--- src/rtl/command_word_assembler_if.sv ---
// command_word_assembler_if: command FIFO read port plus the command strobe/word
// bus that fans out to the per-field decoders.
interface command_word_assembler_if;
  logic        FifoEmpty;
  logic [7:0]  FifoData;
  logic        FifoRdEn;
  logic        CommandEn;
  logic [15:0] CommandWord;
  logic        TimeoutError;
  logic [15:0] CommandCount;
  modport master (
    output FifoEmpty, FifoData,
    input  FifoRdEn, CommandEn, CommandWord, TimeoutError, CommandCount
  );
  modport slave (
    input  FifoEmpty, FifoData,
    output FifoRdEn, CommandEn, CommandWord, TimeoutError, CommandCount
  );
endinterface

--- src/rtl/command_word_assembler.sv ---
// command_word_assembler: packs FIFO byte pairs (high byte first) into 16-bit
// command words, dropping a half word when the low byte is too late.
module command_word_assembler #(
  parameter logic [15:0] TIMEOUT_CYCLES = 16'd1000
) (
  input logic Clk,
  input logic reset,
  command_word_assembler_if.slave bus
);
  typedef enum logic [1:0] {IDLE, WAIT_HI, GET_LO, WAIT_LO} state_e;
  state_e      state_q, state_d;
  logic [7:0]  hi_q, hi_d;
  logic [15:0] timer_q, timer_d, word_q, word_d, cnt_q, cnt_d;
  logic        en_q, en_d, to_q, to_d, rd_en, expire;
  // A zero timeout never expires, so a half word may wait forever.
  assign expire = TIMEOUT_CYCLES != 16'd0 && timer_q == TIMEOUT_CYCLES - 16'd1;
  always_ff @(posedge Clk) state_q <= reset ? IDLE : state_d;
  always_comb begin
    state_d = state_q;
    case (state_q)
      IDLE:    state_d = bus.FifoEmpty ? IDLE : WAIT_HI;
      WAIT_HI: state_d = GET_LO;
      GET_LO:  state_d = !bus.FifoEmpty ? WAIT_LO : expire ? IDLE : GET_LO;
      default: state_d = IDLE;
    endcase
  end
  always_comb begin
    rd_en   = ~reset & ~bus.FifoEmpty & (state_q == IDLE | state_q == GET_LO);
    hi_d    = state_q == WAIT_HI ? bus.FifoData : hi_q;
    timer_d = state_q == WAIT_HI ? 16'd0 :
              (state_q == GET_LO && timer_q != 16'hFFFF) ? timer_q + 16'd1 : timer_q;
    en_d    = state_q == WAIT_LO;
    to_d    = state_q == GET_LO & bus.FifoEmpty & expire;
    word_d  = en_d ? {hi_q, bus.FifoData} : word_q;
    cnt_d   = cnt_q + {15'd0, en_d};
  end
  always_ff @(posedge Clk) begin
    if (reset) begin
      hi_q    <= 8'd0;
      timer_q <= 16'd0;
      word_q  <= 16'd0;
      cnt_q   <= 16'd0;
      en_q    <= 1'b0;
      to_q    <= 1'b0;
    end else begin
      hi_q    <= hi_d;
      timer_q <= timer_d;
      word_q  <= word_d;
      cnt_q   <= cnt_d;
      en_q    <= en_d;
      to_q    <= to_d;
    end
  end
  assign bus.FifoRdEn     = rd_en;
  assign bus.CommandEn    = en_q;
  assign bus.CommandWord  = word_q;
  assign bus.TimeoutError = to_q;
  assign bus.CommandCount = cnt_q;
endmodule

--- src/flat_wrapper.sv ---
// flat-port wrapper written by rule: the top's interface ports become plain ports
module command_word_assembler_flat 
#(
  parameter logic [15:0] TIMEOUT_CYCLES = 16'd1000
)
  (Clk, reset, bus_FifoEmpty, bus_FifoData, bus_FifoRdEn, bus_CommandEn, bus_CommandWord, bus_TimeoutError, bus_CommandCount);
  command_word_assembler_if bus_i ();
  input logic Clk;
  input logic reset;
  input wire logic [$bits(bus_i.FifoEmpty)-1:0] bus_FifoEmpty;
  input wire logic [$bits(bus_i.FifoData)-1:0] bus_FifoData;
  output wire logic [$bits(bus_i.FifoRdEn)-1:0] bus_FifoRdEn;
  output wire logic [$bits(bus_i.CommandEn)-1:0] bus_CommandEn;
  output wire logic [$bits(bus_i.CommandWord)-1:0] bus_CommandWord;
  output wire logic [$bits(bus_i.TimeoutError)-1:0] bus_TimeoutError;
  output wire logic [$bits(bus_i.CommandCount)-1:0] bus_CommandCount;
  assign bus_i.FifoEmpty = bus_FifoEmpty;
  assign bus_i.FifoData = bus_FifoData;
  assign bus_FifoRdEn = bus_i.FifoRdEn;
  assign bus_CommandEn = bus_i.CommandEn;
  assign bus_CommandWord = bus_i.CommandWord;
  assign bus_TimeoutError = bus_i.TimeoutError;
  assign bus_CommandCount = bus_i.CommandCount;
  command_word_assembler #(.TIMEOUT_CYCLES(TIMEOUT_CYCLES)) u_core (.Clk(Clk), .reset(reset), .bus(bus_i));
endmodule
--- config.mk ---
export PLATFORM = asap7
export DESIGN_NAME = command_word_assembler_flat
export DESIGN_NICKNAME = d
export VERILOG_FILES = /design/src/rtl/command_word_assembler_if.sv /design/src/rtl/command_word_assembler.sv /design/src/flat_wrapper.sv
export SDC_FILE = /design/constraint.sdc
export NUM_CORES = 1
export LEC_CHECK = 0
export BUFFER_PORTS_ARGS = -buffer_cell BUFx4_ASAP7_75t_R
export CORE_MARGIN = 1
export CORE_UTILIZATION = 30
export CORNER = TC
export CTS_BUF_LIST = BUFx2_ASAP7_75t_R
export DETAILED_ROUTE_END_ITERATION = 8
export HOLD_SLACK_MARGIN = 2.0
export SYNTH_ARGS = -nofsm -noshare
export SYNTH_HDL_FRONTEND = slang
export SYNTH_SLANG_ARGS = --single-unit
--- constraint.sdc ---
# times in ps, capacitances in fF
create_clock -name Clk -period 705 [get_ports Clk]
set_input_delay 70.5 -clock Clk [delete_from_list [all_inputs] [get_ports Clk]]
set_output_delay 70.5 -clock Clk [all_outputs]
set_load 1 [all_outputs]
--- asap7_excerpts/config.mk ---
# Excerpt of asap7/config.mk
# The design's config.mk overrides what is set with ?=.
export DONT_USE_CELLS          = *x1p*_ASAP7* *xp*_ASAP7*
export DONT_USE_CELLS          += SDF* ICG*
export MIN_ROUTING_LAYER       ?= M2
export MIN_CLK_ROUTING_LAYER   ?= M4
export MAX_ROUTING_LAYER       ?= M7
--- asap7_excerpts/tech.lef ---
# Excerpt of asap7/lef/asap7_tech_1x_201209.lef
LAYER M1
  TYPE ROUTING ;
  DIRECTION VERTICAL ;
  PITCH 0.036 ;
  WIDTH 0.018 ;
END M1
LAYER M2
  TYPE ROUTING ;
  DIRECTION HORIZONTAL ;
  WIDTH 0.018 ;
  PITCH 0.045 0.036 ;
END M2
LAYER M3
  TYPE ROUTING ;
  DIRECTION VERTICAL ;
  PITCH 0.036 ;
  WIDTH 0.018 ;
END M3
LAYER M4
  TYPE ROUTING ;
  DIRECTION HORIZONTAL ;
  PITCH 0.048 ;
  WIDTH 0.024 ;
END M4
LAYER M5
  TYPE ROUTING ;
  DIRECTION VERTICAL ;
  PITCH 0.048 ;
  WIDTH 0.024 ;
END M5
LAYER M6
  TYPE ROUTING ;
  DIRECTION HORIZONTAL ;
  PITCH 0.064 ;
  WIDTH 0.032 ;
END M6
LAYER M7
  TYPE ROUTING ;
  DIRECTION VERTICAL ;
  PITCH 0.064 ;
  WIDTH 0.032 ;
  TYPE ROUTING ;
  DIRECTION VERTICAL ;
END M7
# Excerpt of asap7/lef/asap7sc7p5t_28_R_1x_220121a.lef
SITE asap7sc7p5t
  CLASS CORE ;
  SIZE 0.054 BY 0.270 ;
END asap7sc7p5t
--- asap7_excerpts/setRC.tcl ---
# Excerpt of asap7/setRC.tcl
# kohm/um and fF/um, for estimates until the routed wires are extracted.
set_layer_rc -layer M2 -resistance 4.62311E-02 -capacitance 1.84542E-01
set_layer_rc -layer M3 -resistance 3.63251E-02 -capacitance 1.53955E-01
set_layer_rc -layer M4 -resistance 2.03083E-02 -capacitance 1.89434E-01
set_layer_rc -layer M5 -resistance 1.93005E-02 -capacitance 1.71593E-01
set_layer_rc -layer M6 -resistance 1.18619E-02 -capacitance 1.76146E-01
set_layer_rc -layer M7 -resistance 1.25311E-02 -capacitance 1.47030E-01
set_wire_rc -signal -resistance 3.23151E-02 -capacitance 1.73323E-01
set_wire_rc -clock -resistance 5.13971E-02 -capacitance 1.44549E-01
--- asap7_excerpts/cells.lib ---
/* Parts of the Liberty data used for synthesis and timing (excerpt, values as in the source). It
   holds, for a selection of cell families, the type with the most total area after synthesis of the
   first run. Some cells of the worst setup path after synthesis of the first run are included.
   Delay tables are given for some arcs of that path. Further tables are examples, with their first
   few index points only. All files have the units and conditions of the first. Everything else is
   left out. */
/* asap7/lib/NLDM/asap7sc7p5t_INVBUF_RVT_TT_nldm_220122.lib.gz */
library (asap7sc7p5t_INVBUF_RVT_TT_nldm_211120) {
  delay_model : table_lookup;
  capacitive_load_unit (1,ff);
  leakage_power_unit : "1pW";
  time_unit : "1ps";
  voltage_unit : "1V";
  input_threshold_pct_fall : 50;
  input_threshold_pct_rise : 50;
  nom_temperature : 25;
  nom_voltage : 0.7;
  output_threshold_pct_fall : 50;
  output_threshold_pct_rise : 50;
  slew_lower_threshold_pct_fall : 10;
  slew_lower_threshold_pct_rise : 10;
  slew_upper_threshold_pct_fall : 90;
  slew_upper_threshold_pct_rise : 90;
  operating_conditions (PVT_0P7V_25C) {
    process : 1;
    temperature : 25;
    voltage : 0.7;
  }
  cell (INVx1_ASAP7_75t_R) {
    area : 0.04374;
    leakage_power () {
      value : 51.1588;
    }
    pin (Y) {
      direction : output;
      function : "!A";
      max_capacitance : 46.08;
    }
    pin (A) {
      direction : input;
      capacitance : 0.619928;
      rise_capacitance : 0.619928;
      fall_capacitance : 0.619647;
    }
  }
}
/* asap7/lib/NLDM/asap7sc7p5t_SEQ_RVT_TT_nldm_220123.lib */
library (asap7sc7p5t_SEQ_RVT_TT_nldm_220123) {
  power_lut_template (passive_power_template_7x1) {
    variable_1 : input_transition_time;
  }
  cell (DFFHQNx1_ASAP7_75t_R) {
    area : 0.2916;
    leakage_power () {
      value : 229.737;
    }
    pin (QN) {
      direction : output;
      function : "IQN";
      max_capacitance : 46.08;
    }
    pin (CLK) {
      direction : input;
      capacitance : 0.474736;
      rise_capacitance : 0.474467;
      fall_capacitance : 0.474736;
      internal_power () {
        when : "(!D * !QN)";
        fall_power (passive_power_template_7x1) {
          index_1 ("5, 10, 20");
          values ( \
            "0.573837, 0.570405, 0.564506" \
          );
        }
      }
    }
    pin (D) {
      direction : input;
      capacitance : 0.558822;
      rise_capacitance : 0.558822;
      fall_capacitance : 0.555706;
    }
    ff (IQN,IQNN) {
      clocked_on : "CLK";
      next_state : "!D";
    }
  }
}
/* asap7/lib/NLDM/asap7sc7p5t_SIMPLE_RVT_TT_nldm_211120.lib.gz */
library (asap7sc7p5t_SIMPLE_RVT_TT_nldm_211120) {
  lu_table_template (delay_template_7x7_x1) {
    variable_1 : input_net_transition;
    variable_2 : total_output_net_capacitance;
  }
  cell (AND3x1_ASAP7_75t_R) {
    area : 0.08748;
    leakage_power () {
      value : 100.76;
    }
    pin (Y) {
      direction : output;
      function : "(A * B * C)";
      max_capacitance : 46.08;
    }
    pin (A) {
      direction : input;
      capacitance : 0.589755;
      rise_capacitance : 0.589102;
      fall_capacitance : 0.589755;
    }
    pin (B) {
      direction : input;
      capacitance : 0.553015;
      rise_capacitance : 0.553015;
      fall_capacitance : 0.541101;
    }
    pin (C) {
      direction : input;
      capacitance : 0.55229;
      rise_capacitance : 0.55229;
      fall_capacitance : 0.539277;
    }
  }
  cell (AND3x2_ASAP7_75t_R) {
    area : 0.10206;
    pin (Y) {
      direction : output;
      function : "(A * B * C)";
      max_capacitance : 92.16;
      timing () {
        related_pin : "B";
        timing_sense : positive_unate;
        timing_type : combinational;
        cell_rise (delay_template_7x7_x1) {
          index_1 ("5, 10, 20, 40, 80, 160, 320");
          index_2 ("1.44, 2.88, 5.76, 11.52, 23.04, 46.08, 92.16");
          values ( \
            "27.904, 32.1262, 39.1463, 51.4735, 74.7174, 120.482, 211.726", \
            "29.0595, 33.2905, 40.3121, 52.6386, 75.8912, 121.662, 212.906", \
            "31.3807, 35.5937, 42.6091, 54.9426, 78.1903, 123.965, 215.21", \
            "35.785, 40.0174, 47.0362, 59.3252, 82.5819, 128.347, 219.592", \
            "42.7308, 47.1305, 54.3106, 66.9038, 90.23, 136.007, 227.258", \
            "52.5649, 57.1398, 64.5052, 77.1534, 100.608, 146.65, 237.858", \
            "66.2112, 71.3897, 79.162, 92.08, 115.594, 161.449, 252.999" \
          );
        }
      }
    }
    pin (A) {
      direction : input;
      capacitance : 0.590458;
      rise_capacitance : 0.589166;
      fall_capacitance : 0.590458;
    }
    pin (B) {
      direction : input;
      capacitance : 0.550805;
      rise_capacitance : 0.550805;
      fall_capacitance : 0.539369;
    }
    pin (C) {
      direction : input;
      capacitance : 0.584114;
      rise_capacitance : 0.584114;
      fall_capacitance : 0.571866;
    }
  }
  cell (NAND3x2_ASAP7_75t_R) {
    area : 0.2916;
    pin (Y) {
      direction : output;
      function : "(!A) + (!B) + (!C)";
      max_capacitance : 92.16;
      timing () {
        related_pin : "C";
        timing_sense : negative_unate;
        timing_type : combinational;
        cell_rise (delay_template_7x7_x1) {
          index_1 ("5, 10, 20, 40, 80, 160, 320");
          index_2 ("1.44, 2.88, 5.76, 11.52, 23.04, 46.08, 92.16");
          values ( \
            "14.5076, 17.5812, 23.5632, 35.2645, 58.4148, 104.483, 196.459", \
            "16.2446, 19.3712, 25.4416, 37.1671, 60.2632, 106.31, 198.269", \
            "19.8865, 22.8768, 28.9642, 40.6986, 63.8066, 109.8, 201.717", \
            "26.763, 30.3928, 36.5125, 48.3052, 71.2687, 117.088, 208.918", \
            "37.1253, 41.7098, 49.9262, 63.3462, 86.698, 132.53, 224.013", \
            "51.8465, 57.9466, 69.4305, 87.5269, 116.533, 163.025, 253.847", \
            "74.2988, 82.8492, 97.5726, 121.393, 161.197, 221.736, 315.559" \
          );
        }
      }
    }
    pin (A) {
      direction : input;
      capacitance : 2.64384;
      rise_capacitance : 2.63564;
      fall_capacitance : 2.64384;
    }
    pin (B) {
      direction : input;
      capacitance : 2.58437;
      rise_capacitance : 2.58437;
      fall_capacitance : 2.48256;
    }
    pin (C) {
      direction : input;
      capacitance : 2.38467;
      rise_capacitance : 2.38467;
      fall_capacitance : 2.26772;
    }
  }
}
# Word-level counts from Yosys, hierarchy flattened
# Index checks and enable logic that the tools add are counted.
# word_totals
rom_bits	0
out_inout_bits	35
n_memories	0
ramBits	0
latchBits	0
ff_bits	60
in_bits	11
wordCells	28
# classes
n_reduce_logical	3
multipliers	0
shifts	0
bitwise	7
eq_ne	5
div_mod_pow	0
magnitude_cmp	0
n_mux	4
add_sub_neg	2
# ops
operator	count
16-bit by 1-bit adder with 16-bit output	1
16-bit by 1-bit adder with 16-bit output (second input constant)	1
16-bit by 10-bit equality test with 1-bit output (second input constant)	1
16-bit inequality test (second input constant)	1
2-bit case mux with 3 select lines	1
1-bit bitwise AND	4
2-bit equality test (second input constant)	2
2-bit 2-to-1 mux	2
2-bit by 1-bit equality test with 1-bit output (second input constant)	1
2-bit zero test	1
1-bit inverter	2
2-bit OR reduction	1
1-bit logical AND	1
1-bit 2-to-1 mux	1
1-bit OR	1

# Logic depth before layout (Yosys ltp)
# Gate-level depths: netlist of the first run.
# logic_depth
ltp_word	4
ltp_mapped	7
mapped_depth_nobuf	4

# Least setup slack after synthesis of the first run
# Ideal clock, no wire load.
# synth_path
path_type	reg-to-reg
startpoint	register u_core.timer_q[11]
endpoint	register u_core.timer_q[2]
t_arrival_ps	259.8
slack_ps	425.0
stages_incl_launch_ff	7
setup_time_ps	20.2
synth_period_minus_slack_ps	280.0
path_cell_list	DFFHQNx1 -> BUFx3 -> OR5x1 -> OR4x2 -> BUFx6f -> NAND3x2 -> AND3x2
# synth_between
elab_chain_len	2
# synth_lines
item	line	text
start, declared	command_word_assembler.sv:13	logic [15:0] timer_q, timer_d, word_q, word_d, cnt_q, cnt_d;
start signal, assigned	command_word_assembler.sv:47	timer_q <= timer_d;
16-bit inequality test	command_word_assembler.sv:31	(state_q == GET_LO && timer_q != 16'hFFFF) ? timer_q + 16'd1 : timer_q;
1-bit logical AND	command_word_assembler.sv:31	
# No other way between the ends.
# A chain may end at the register's enable or synchronous reset.

# Worst setup path in the final report of the first run
# layout_path
startpoint	register u_core.state_q[0]
endpoint	register u_core.cnt_q[13], in the netlist u_core.bus.CommandCount[13]
# layout_between
elab_chain_len	2
# layout_lines
item	line	text
start, declared	command_word_assembler.sv:11	state_e state_q, state_d;
start signal, assigned	command_word_assembler.sv:17	always_ff @(posedge Clk) state_q <= reset ? IDLE : state_d;
2-bit equality test	command_word_assembler.sv:32	en_d = state_q == WAIT_LO;
16-bit by 1-bit adder with 16-bit output	command_word_assembler.sv:35	cnt_d = cnt_q + {15'd0, en_d};
end signal, assigned	command_word_assembler.sv:49	cnt_q <= cnt_d;
end, declared	command_word_assembler.sv:13	
# No other way between the ends.

# Cells and area after synthesis of the first run, for the excerpt's cell types
# synth_cells_by_type
cell	count	area_um2
DFFHQNx1	60	17.496
INVx1	55	2.406
AND3x1	23	2.012
NAND3x2	1	0.292
AND3x2	1	0.102
other types (27)	166	18.094
total	306	40.401

# Worst setup path after synthesis of the first run, arc by arc
# Ideal clock, no wire load.
# synth_path_start
path_type	reg-to-reg
launch_clk_at_ps	0.0
# synth_path_arcs
cell	pins	edge_in_out	input_slew_ps	load_fF	cell_delay_ps
DFFHQNx1	CLK -> QN	rise -> fall	0.0	0.63	43.0
BUFx3	A -> Y	fall -> fall	18.0	4.86	26.1
OR5x1	D -> Y	fall -> fall	15.6	2.46	56.6
OR4x2	C -> Y	fall -> fall	28.9	4.45	58.3
BUFx6f	A -> Y	fall -> fall	28.1	9.22	28.2
NAND3x2	C -> Y	fall -> rise	15.6	1.51	18.4
AND3x2	B -> Y	rise -> rise	21.5	0.56	29.1
# synth_capture
t_arrival_ps	259.8
required_ps	684.8
slack_ps	425.0

==> impl_metrics.py, run 1 <==
metrics = {
    "synth": {
        "yosys.area_share.simple": 0.263,
        "yosys_warnings": 1,
        "ys_seq_area_frac": 0.433,
        "synth_flop_cell": "DFFHQNx1",
        "synthTopCellsByCount": "DFFHQNx1 (60), INVx1 (55), AND3x1 (23), NAND2x1 (23), OR3x1 (14)",
        "synthArstFlopShare": 0,
        "yosysUniqueCellTypes": 32,
        "synth-seq-cells": 60,
        "synth-xor-area-share": 0.00830,
        "syn_nets": 317,
        "yosys-top-cells-area": "DFFHQNx1 (43%), INVx1 (6.0%), AND3x1 (5.0%), NAND2x1 (5.0%), OA211x2 (3.8%)",
        "yosysTopAreaCell": "DFFHQNx1",
        "synth_comb_area_leader": "simple AND/OR/NAND/NOR gates",
        "syn_inst": 306,
        "yosysMostFrequentCell": "DFFHQNx1",
        "synthAdderAreaFrac": 0,
        "syn_area_per_cell_um2": 0.132,
        "synth_compound_area_frac": 0.198,
        "synth_top_area_share": 0.433,
        "syn_area_um2": 40.4,
    },
    "routing": {
        "drt_iter0_drc": 80,
        "num_vias": 2771,
        "routedWlPerCell_um": 1.69,
        "wl_m2_um": 308,
        "first_pass_iters": 3,
        "drc": 0,
        "wl_m4_um": 71,
        "finalWirelength_um": 732,
        "viasPerCell": 6.41,
        "dr_wl_m3_um": 327,
        "detail-route-antenna-nets": 0,
    },
    "timing": {
        "rsz0062_at_grt": "false",
        "skew_ps": 6.22,
        "worstMarginPinSlew_ps": 186,
        "timing.final.ws_setup_ps": 362,
        "finalCritPeriodShare": 0.487,
        "maxSlewViolCount": 0,
        "setup_viol": 0,
        "hold_viol_final": 0,
        "finalSetupTns_ps": 0,
        "max_freq_mhz": 2910,
        "post-route-min-period_ps": 343,
        "slew_headroom": 0.419,
    },
    "min_path": {
        "holdPathStages": 2,
        "hp-class": "input port to flop",
        "hold_start": "reset",
        "hold_end": "u_core.bus.CommandCount[12]$_SDFF_PP0_",
    },
    "clock_network": {
        "post_cts_resized": 0,
        "clock_latency_ps": 62,
        "clockRootBuffer": "BUFx2",
        "postCtsSetupBuffers": 0,
        "clk_pin_slew_ps": 32,
        "cts_buffer_depth": 2,
        "holdBufCountCts": 0,
        "htree_levels": 3,
        "clock-sinks": 60,
        "cts_buffers": 9,
        "cts_tree": "built",
    },
    "floorplan": {
        "ioPinCount": 46,
        "design.die.area_um2": 185,
        "start_util": 0.308,
        "fp.dieW_um": 13.6,
        "die_y_um": 13.6,
        "core_um2": 131,
        "row_count": 42,
    },
    "pwr": {
        "vdd_drop_max_v": 0.000931,
        "fin_total_pwr_mw": 0.168,
        "p_per_area_mw_per_mm2": 3580,
        "leakagePower_nw": 42.9,
    },
    "critical_path": {
        "r2r_end": "u_core.bus.CommandCount[13]$_SDFF_PP0_",
        "crit_fanout": 17,
        "worst_setup_path_end_kind": "flop",
        "reg2reg_depth": 4,
        "startpoint_type": "flop",
        "crit_arrival_ps": 403,
        "cp.required_ps": 765,
        "critPathKind": "flop to flop",
        "r2r-start": "u_core.state_q[0]$_SDFF_PP0_",
        "r2r_setup_slack_ps": 362,
    },
    "placement": {
        "dpl.hpwl_um": 535,
        "port_buffers": 45,
        "gp_congestion": 0.535,
        "pre_cts_slack_ps": 370,
    },
    "global_route": {
        "grt_overflow_total": 0,
        "grt_max_degree": 30,
        "first_global_vias": 2600,
        "grt_pass1_wl_um": 1190,
        "grtUsageTotal": 0.0510,
    },
    "run": {
        "maxCapViolCount": 0,
    },
    "status": {
        "outcome": "completed",
    },
    "layout": {
        "antenna_cells": 0,
        "nets": 355,
        "drive_gt1_frac": 0.290,
        "synthToLayoutAreaGrowth_pct": 16.4,
        "fin_util": 0.359,
    },
}
[cell families after synthesis]
| logic type | count (synthesis) |
|---|---|
| AND/OR/NAND/NOR | 109 |
| buffers and inverters | 73 |
| AO/OA/AOI/OAI | 62 |
| flip-flops | 60 |
| XOR/XNOR | 2 |
[registers in the layout, summed over array words and instances, names as in the netlist]
name,cells
u_core.bus.CommandCount,16
u_core.bus.CommandEn,1
u_core.bus.CommandWord,16
u_core.bus.TimeoutError,1
u_core.hi_q,8
u_core.state_q,2
u_core.timer_q,16
[area by class of cell]
cell class	count	area (um2)
Clock buffer	10	0.729
Sequential cell	60	17.5
Inverter	55	2.41
Fill cell	600	84.0
Clock inverter	5	0.365
Timing Repair Buffer	45	4.59
Multi-Input combinational cell	173	19.0
Tap cell	84	2.45
[power by group]
group / internal [mW] / switching, mW
clock: 0.0168 / 0.0369
sequential: 0.102 / 0.00181
combinational: 0.00499 / 0.00564
total: 0.124 / 0.0443
[per-layer routing]
metal,vias up,track usage,share of wire
M1,1122,-,-
M2,1475,0.115,0.42
M3,152,0.0918,0.45
M4,22,0.0250,0.097
M5,0,0.0191,0.034
M6,0,0,0
M7,-,0,0
[how the worst max path moves through the flow]
stage                                                        end                       startpoint  slack [ps]  cells past startpoint
after floorplan                   u_core.timer_q[2]$_SDFFE_PP0P_  u_core.timer_q[11]$_SDFFE_PP0P_         425                      6
after global placement    u_core.bus.CommandCount[11]$_SDFF_PP0_     u_core.state_q[0]$_SDFF_PP0_         373                      4
after detailed placement  u_core.bus.CommandCount[13]$_SDFF_PP0_     u_core.state_q[0]$_SDFF_PP0_         370                      4
after CTS                 u_core.bus.CommandCount[13]$_SDFF_PP0_     u_core.state_q[0]$_SDFF_PP0_         365                      4
after global routing      u_core.bus.CommandCount[13]$_SDFF_PP0_     u_core.state_q[0]$_SDFF_PP0_         354                      4
final                     u_core.bus.CommandCount[13]$_SDFF_PP0_     u_core.state_q[0]$_SDFF_PP0_         362                      4
[metrics by stage]
step           hold WS, ps  area [um2]  instances
6_report              24.5        47.0        432
4_1_cts               21.8        47.0        432
2_1_floorplan         51.4        40.4        306
3_3_place_gp          53.4        45.9        417
5_1_grt               18.3        47.0        432
3_5_place_dp          53.0        45.9        417
[critical path: stages (launching register included)]
cell	delay (ps)
DFFHQNx1	101
OR5x1	84
OR4x1	83
OR4x1	51
AND3x1	19
[layout by cell type, fill, tap and decap left out, types with 10 or more instances in the layout]
| master | instances |
|---|---|
| INVx1 | 55 |
| AND3x1 | 23 |
| DFFHQNx1 | 60 |
| BUFx2 | 10 |
| NAND2x1 | 23 |
| OR3x1 | 14 |
| BUFx4 | 45 |
| AO21x1 | 11 |
| OA211x2 | 13 |
(Power assumes the default switching activity.)
==> run 2, diff against run 1 <==
- clock period: 705 -> 300 ps (I/O delays scaled with it)
==> run 2 against run 1 <==
Effect of this change:
- die area unchanged
- highest routed layer unchanged
- clock skew increased by 0.83 ps
- routed wire length is 3.0% higher
- non-clock buffer count is 23 higher
- core utilization up 1.4 points
- power rose by 140%
- largest cell class unchanged
- setup slack lost 350 ps
- register-to-register slack got worse by 350 ps
- combinational power grew to 2.8 times the previous value
- cell count is 5.6% higher
- first-iteration DRC count down 63%
- clock-buffer cell count stayed put
==> impl_metrics.py, run 2 (synthesis results as in run 1) <==
metrics = {
    "status": {
        "outcome": "completed",
    },
    "routing": {
        "wl_m2_um": 336,
        "num_vias": 2847,
        "routedWlPerCell_um": 1.65,
        "drt_iter0_drc": 30,
        "detail-route-antenna-nets": 0,
        "drc": 0,
        "dr_wl_m3_um": 330,
        "first_pass_iters": 2,
        "finalWirelength_um": 754,
        "viasPerCell": 6.24,
        "wl_m4_um": 58,
    },
    "run": {
        "maxCapViolCount": 0,
    },
    "clock_network": {
        "clock_latency_ps": 63,
        "postCtsSetupBuffers": 0,
        "cts_buffers": 9,
        "htree_levels": 3,
        "cts_buffer_depth": 2,
        "clock-sinks": 60,
        "post_cts_resized": 0,
        "clk_pin_slew_ps": 35,
        "clockRootBuffer": "BUFx2",
        "cts_tree": "built",
    },
    "placement": {
        "dpl.hpwl_um": 559,
        "gp_congestion": 0.514,
        "port_buffers": 45,
        "postPlaceCellArea_um2": 47.0,
    },
    "layout": {
        "final_common_cell": "DFFHQNx1",
        "layout_common_cells": "DFFHQNx1 (60), INVx1 (55), BUFx4 (45), AND3x1 (23), NAND2x1 (23)",
        "synthToLayoutAreaGrowth_pct": 21.0,
        "design_area_um2": 48.9,
        "nets": 378,
        "fin_util": 0.373,
        "antenna_cells": 0,
        "nFillCells": 632,
        "drive_gt1_frac": 0.336,
    },
    "timing": {
        "post-route-min-period_ps": 285,
        "setup_viol": 0,
        "rsz0062_at_grt": "false",
        "max_freq_mhz": 3510,
        "maxSlewViolCount": 0,
        "hold_viol_final": 0,
        "slew_headroom": 0.660,
        "skew_ps": 7.04,
        "finalSetupTns_ps": 0,
        "worstMarginPinSlew_ps": 109,
        "finalCritPeriodShare": 0.950,
    },
    "floorplan": {
        "die_y_um": 13.6,
        "core_um2": 131,
        "fp.dieW_um": 13.6,
        "ioPinCount": 46,
        "row_count": 42,
        "design.die.area_um2": 185,
        "start_util": 0.308,
    },
    "pwr": {
        "leakagePower_nw": 45.9,
        "vdd_drop_max_v": 0.00225,
        "p_per_area_mw_per_mm2": 8180,
    },
    "critical_path": {
        "critPathKind": "flop to flop",
        "crit_fanout": 16,
        "cp.required_ps": 349,
        "startpoint_type": "flop",
        "worst_setup_path_end_kind": "flop",
        "crit_arrival_ps": 335,
    },
    "global_route": {
        "first_global_vias": 2685,
        "grt_overflow_total": 0,
        "grtUsageTotal": 0.0524,
        "grt_pass1_wl_um": 1230,
        "grt_max_degree": 29,
    },
    "min_path": {
        "hp-class": "input port to flop",
    },
}
run 2: cell types whose count changed in the layout (fill, tap and decap cells not counted), sizes merged:
| cell | delta |
|---|---|
| BUF | +23 |
| INV | +1 |
run 2: routing by layer:
layer  part of all wire  global-route usage  vias to the layer above
M2                 0.45               0.120                     1532
M4                0.077              0.0196                       26
M5                0.038              0.0248                        0
M3                 0.44              0.0940                      120
M1                    -                   -                     1169
M7                    0                   0                        -
M6                    0                   0                        0
run 2: final timing paths:
kind                                                      from                                 endpoint  slack, ps  depth (start not counted)
worst max-delay path            u_core.timer_q[1]$_SDFFE_PP0P_           u_core.timer_q[2]$_SDFFE_PP0P_         15                          4
worst min-delay path                           bus_FifoData[7]   u_core.bus.CommandWord[7]$_SDFFE_PP0P_          9                          3
worst max register to register  u_core.timer_q[1]$_SDFFE_PP0P_           u_core.timer_q[2]$_SDFFE_PP0P_         15                          4
worst min register to register     u_core.hi_q[2]$_SDFFE_PP0P_  u_core.bus.CommandWord[10]$_SDFFE_PP0P_         50                          1
run 2: worst max-delay path, stage by stage, from the launching register on:
cell	delay, ps
DFFHQNx1	65
OR5x1	60
OR4x2	77
NAND3x2	35
AND3x2	32
run 2: timing repair:
item,CTS,global route
hold endpoints to repair,16,0
hold buffers,11,0
setup endpoints to repair,0,0
run 2: stage by stage:
stage	power (mW)	instances	setup slack (ps)	hold slack [ps]
detailed placement	0.281	429	16.1	52.9
global route	0.412	456	8.09	2.59
CTS	0.404	456	16.6	5.43
floorplan	0.273	306	20.0	39.1
global placement	0.281	429	20.9	53.1
finish	0.400	456	14.9	8.86
run 2: layout make-up:
class	instances	area, um2	area share
repair buffers	68	6.44	0.132
multi-input cells	173	19.0	0.388
clock inverters	6	0.394	0.00805
well taps	84	2.45	0.0501
clock buffers	10	0.729	0.0149
flip-flops and latches	60	17.5	0.358
inverters	55	2.41	0.0492
run 2: report_power, final:
| group | switching, mW | internal, mW | leakage (nW) |
|---|---|---|---|
| Combinational | 0.0155 | 0.0145 | 31.6 |
| Clock | 0.0876 | 0.0394 | 1.07 |
| Sequential | 0.00299 | 0.240 | 13.2 |
| Total | 0.106 | 0.294 | 45.9 |
==> run 3, diff against run 2 <==
- BUFFER_PORTS_ARGS: -buffer_cell BUFx4_ASAP7_75t_R -> default
- DONT_BUFFER_PORTS: default -> 1
==> run 3 against run 2 <==
Effect of this change:
- global-route usage up 0.075 points
- largest cell class unchanged
- maximum frequency up 1.4%
- cell count down 6.4%
==> impl_metrics.py, run 3 (synthesis results as in run 1) <==
metrics = {
    "placement": {
        "gp_congestion": 0.548,
        "dpl.hpwl_um": 546,
        "postPlaceCellArea_um2": 42.3,
        "pre_cts_slack_ps": 18.8,
        "port_buffers": 0,
        "dp.cells": 383,
    },
    "clock_network": {
        "htree_levels": 3,
        "cts_buffer_depth": 2,
        "cts_tree": "built",
        "clk_pin_slew_ps": 30,
        "clock_latency_ps": 62,
        "clock-sinks": 60,
        "clockRootBuffer": "BUFx2",
        "cts_buffers": 9,
    },
    "routing": {
        "drc": 0,
        "routedWlPerCell_um": 1.83,
        "wl_m2_um": 315,
        "finalWirelength_um": 782,
        "viasPerCell": 6.59,
        "num_vias": 2813,
        "drt_iter0_drc": 72,
        "detail-route-antenna-nets": 0,
        "dr_wl_m3_um": 361,
        "wl_m4_um": 73,
        "topRoutingLayerUsed": "M5",
        "first_pass_iters": 3,
    },
    "pwr": {
        "comb_power_share": 0.070,
        "vdd_drop_max_v": 0.00213,
        "intPower_mw": 0.292,
        "p_per_area_mw_per_mm2": 8590,
        "clock_power_share": 0.307,
        "p_switching_mw": 0.0991,
        "fin_total_pwr_mw": 0.391,
        "swShare": 0.254,
        "leakagePower_nw": 38.3,
        "seq_power_share": 0.623,
    },
    "timing": {
        "setup_viol": 0,
        "finalSetupTns_ps": 0,
        "hold_viol_final": 0,
        "maxSlewViolCount": 0,
        "max_freq_mhz": 3560,
        "worstMarginPinSlew_ps": 103,
        "skew_ps": 5.75,
        "slew_headroom": 0.678,
        "post-route-min-period_ps": 281,
        "finalCritPeriodShare": 0.937,
        "timing.final.ws_setup_ps": 18.8,
        "rsz0062_at_grt": "false",
    },
    "run": {
        "maxCapViolCount": 0,
    },
    "critical_path": {
        "crit_chain": "OR5x1, OR4x2, NAND3x2, AND3x2",
        "crit_arrival_ps": 331,
        "startpoint_type": "flop",
        "crit_family": "simple AND/OR/NAND/NOR gates",
        "worst_setup_path_end_kind": "flop",
        "reg2reg_depth": 4,
        "cp_num_buf_inv": 0,
        "cp.required_ps": 349,
        "crit_slowest_cell": "OR4x2",
        "critPathKind": "flop to flop",
        "crit_cells": 4,
        "r2r-start": "u_core.timer_q[1]$_SDFFE_PP0P_",
        "crit_fanout": 16,
        "crit_start": "u_core.timer_q[1]$_SDFFE_PP0P_",
        "crit_path_max_incr_delay_ps": 78,
    },
    "status": {
        "outcome": "completed",
    },
    "min_path": {
        "hold_start": "bus_FifoEmpty",
        "holdPathStages": 4,
        "hp-class": "input port to flop",
    },
    "global_route": {
        "grt_pass1_wl_um": 1230,
        "grt_max_degree": 29,
        "grtUsageTotal": 0.0532,
        "first_global_vias": 2587,
        "grt_overflow_total": 0,
    },
    "floorplan": {
        "start_util": 0.308,
        "die_y_um": 13.6,
        "ioPinCount": 46,
        "fp.dieW_um": 13.6,
        "core_um2": 131,
        "design.die.area_um2": 185,
        "row_count": 42,
    },
    "layout": {
        "synthToLayoutAreaGrowth_pct": 12.6,
        "regArea_um2": 17.5,
        "nFillCells": 606,
        "design_area_um2": 45.5,
        "antenna_cells": 0,
        "final_common_cell": "DFFHQNx1",
        "drive_gt1_frac": 0.280,
        "layout_common_cells": "DFFHQNx1 (60), INVx1 (55), BUFx2 (41), AND3x1 (23), NAND2x1 (23)",
        "nets": 351,
        "fin_cells": 427,
        "multi_input_area_um2": 19.0,
    },
}
==> run 3: worst reg2reg max path, stage delays in order, from the launching register on <==
cell and delay [ps]:
DFFHQNx1 65, OR5x1 60, OR4x2 78, NAND3x2 36, AND3x2 32
==> run 3: final cells by class <==
type                    instances  share of cell area
multi-input cells             173               0.417
repair buffers                 41              0.0693
inverters                      55              0.0529
clock inverters                 3             0.00417
well taps                      84              0.0539
flip-flops and latches         60               0.385
clock buffers                  11              0.0176
==> run 3: final timing paths <==
path	end	slack, ps
max	u_core.timer_q[2]$_SDFFE_PP0P_	19
min	u_core.state_q[0]$_SDFF_PP0_	7
max reg2reg	u_core.timer_q[2]$_SDFFE_PP0P_	19
min reg2reg	u_core.bus.CommandWord[10]$_SDFFE_PP0P_	49
==> run 3: what timing repair did <==
item,4_1_cts,5_1_grt
hold buffers,30,0
gates resized for setup,0,0
endpoints found under the hold margin,24,0
setup buffers,0,0
==> run 3: through the flow <==
stage / util / hold WS [ps]
detailed placement: 0.323 / 26.0
CTS: 0.347 / 4.97
global placement: 0.323 / 26.8
finish: 0.347 / 6.75
floorplan: - / 39.1
global route: 0.347 / 2.86
==> run 3: power groups by stage <==
stage	Combinational [mW]	Sequential (mW)	Clock, mW
after floorplan	0.0203	0.253	0
after global placement	0.0208	0.254	0
after detailed placement	0.0210	0.254	0
after CTS	0.0272	0.244	0.122
after global routing	0.0287	0.244	0.131
final	0.0272	0.243	0.120
==> run 3: routing by layer <==
metal,GRT usage,up-vias
M7,0,-
M6,0,0
M5,0.0241,0
M4,0.0202,34
M3,0.0992,161
M2,0.118,1505
M1,-,1113
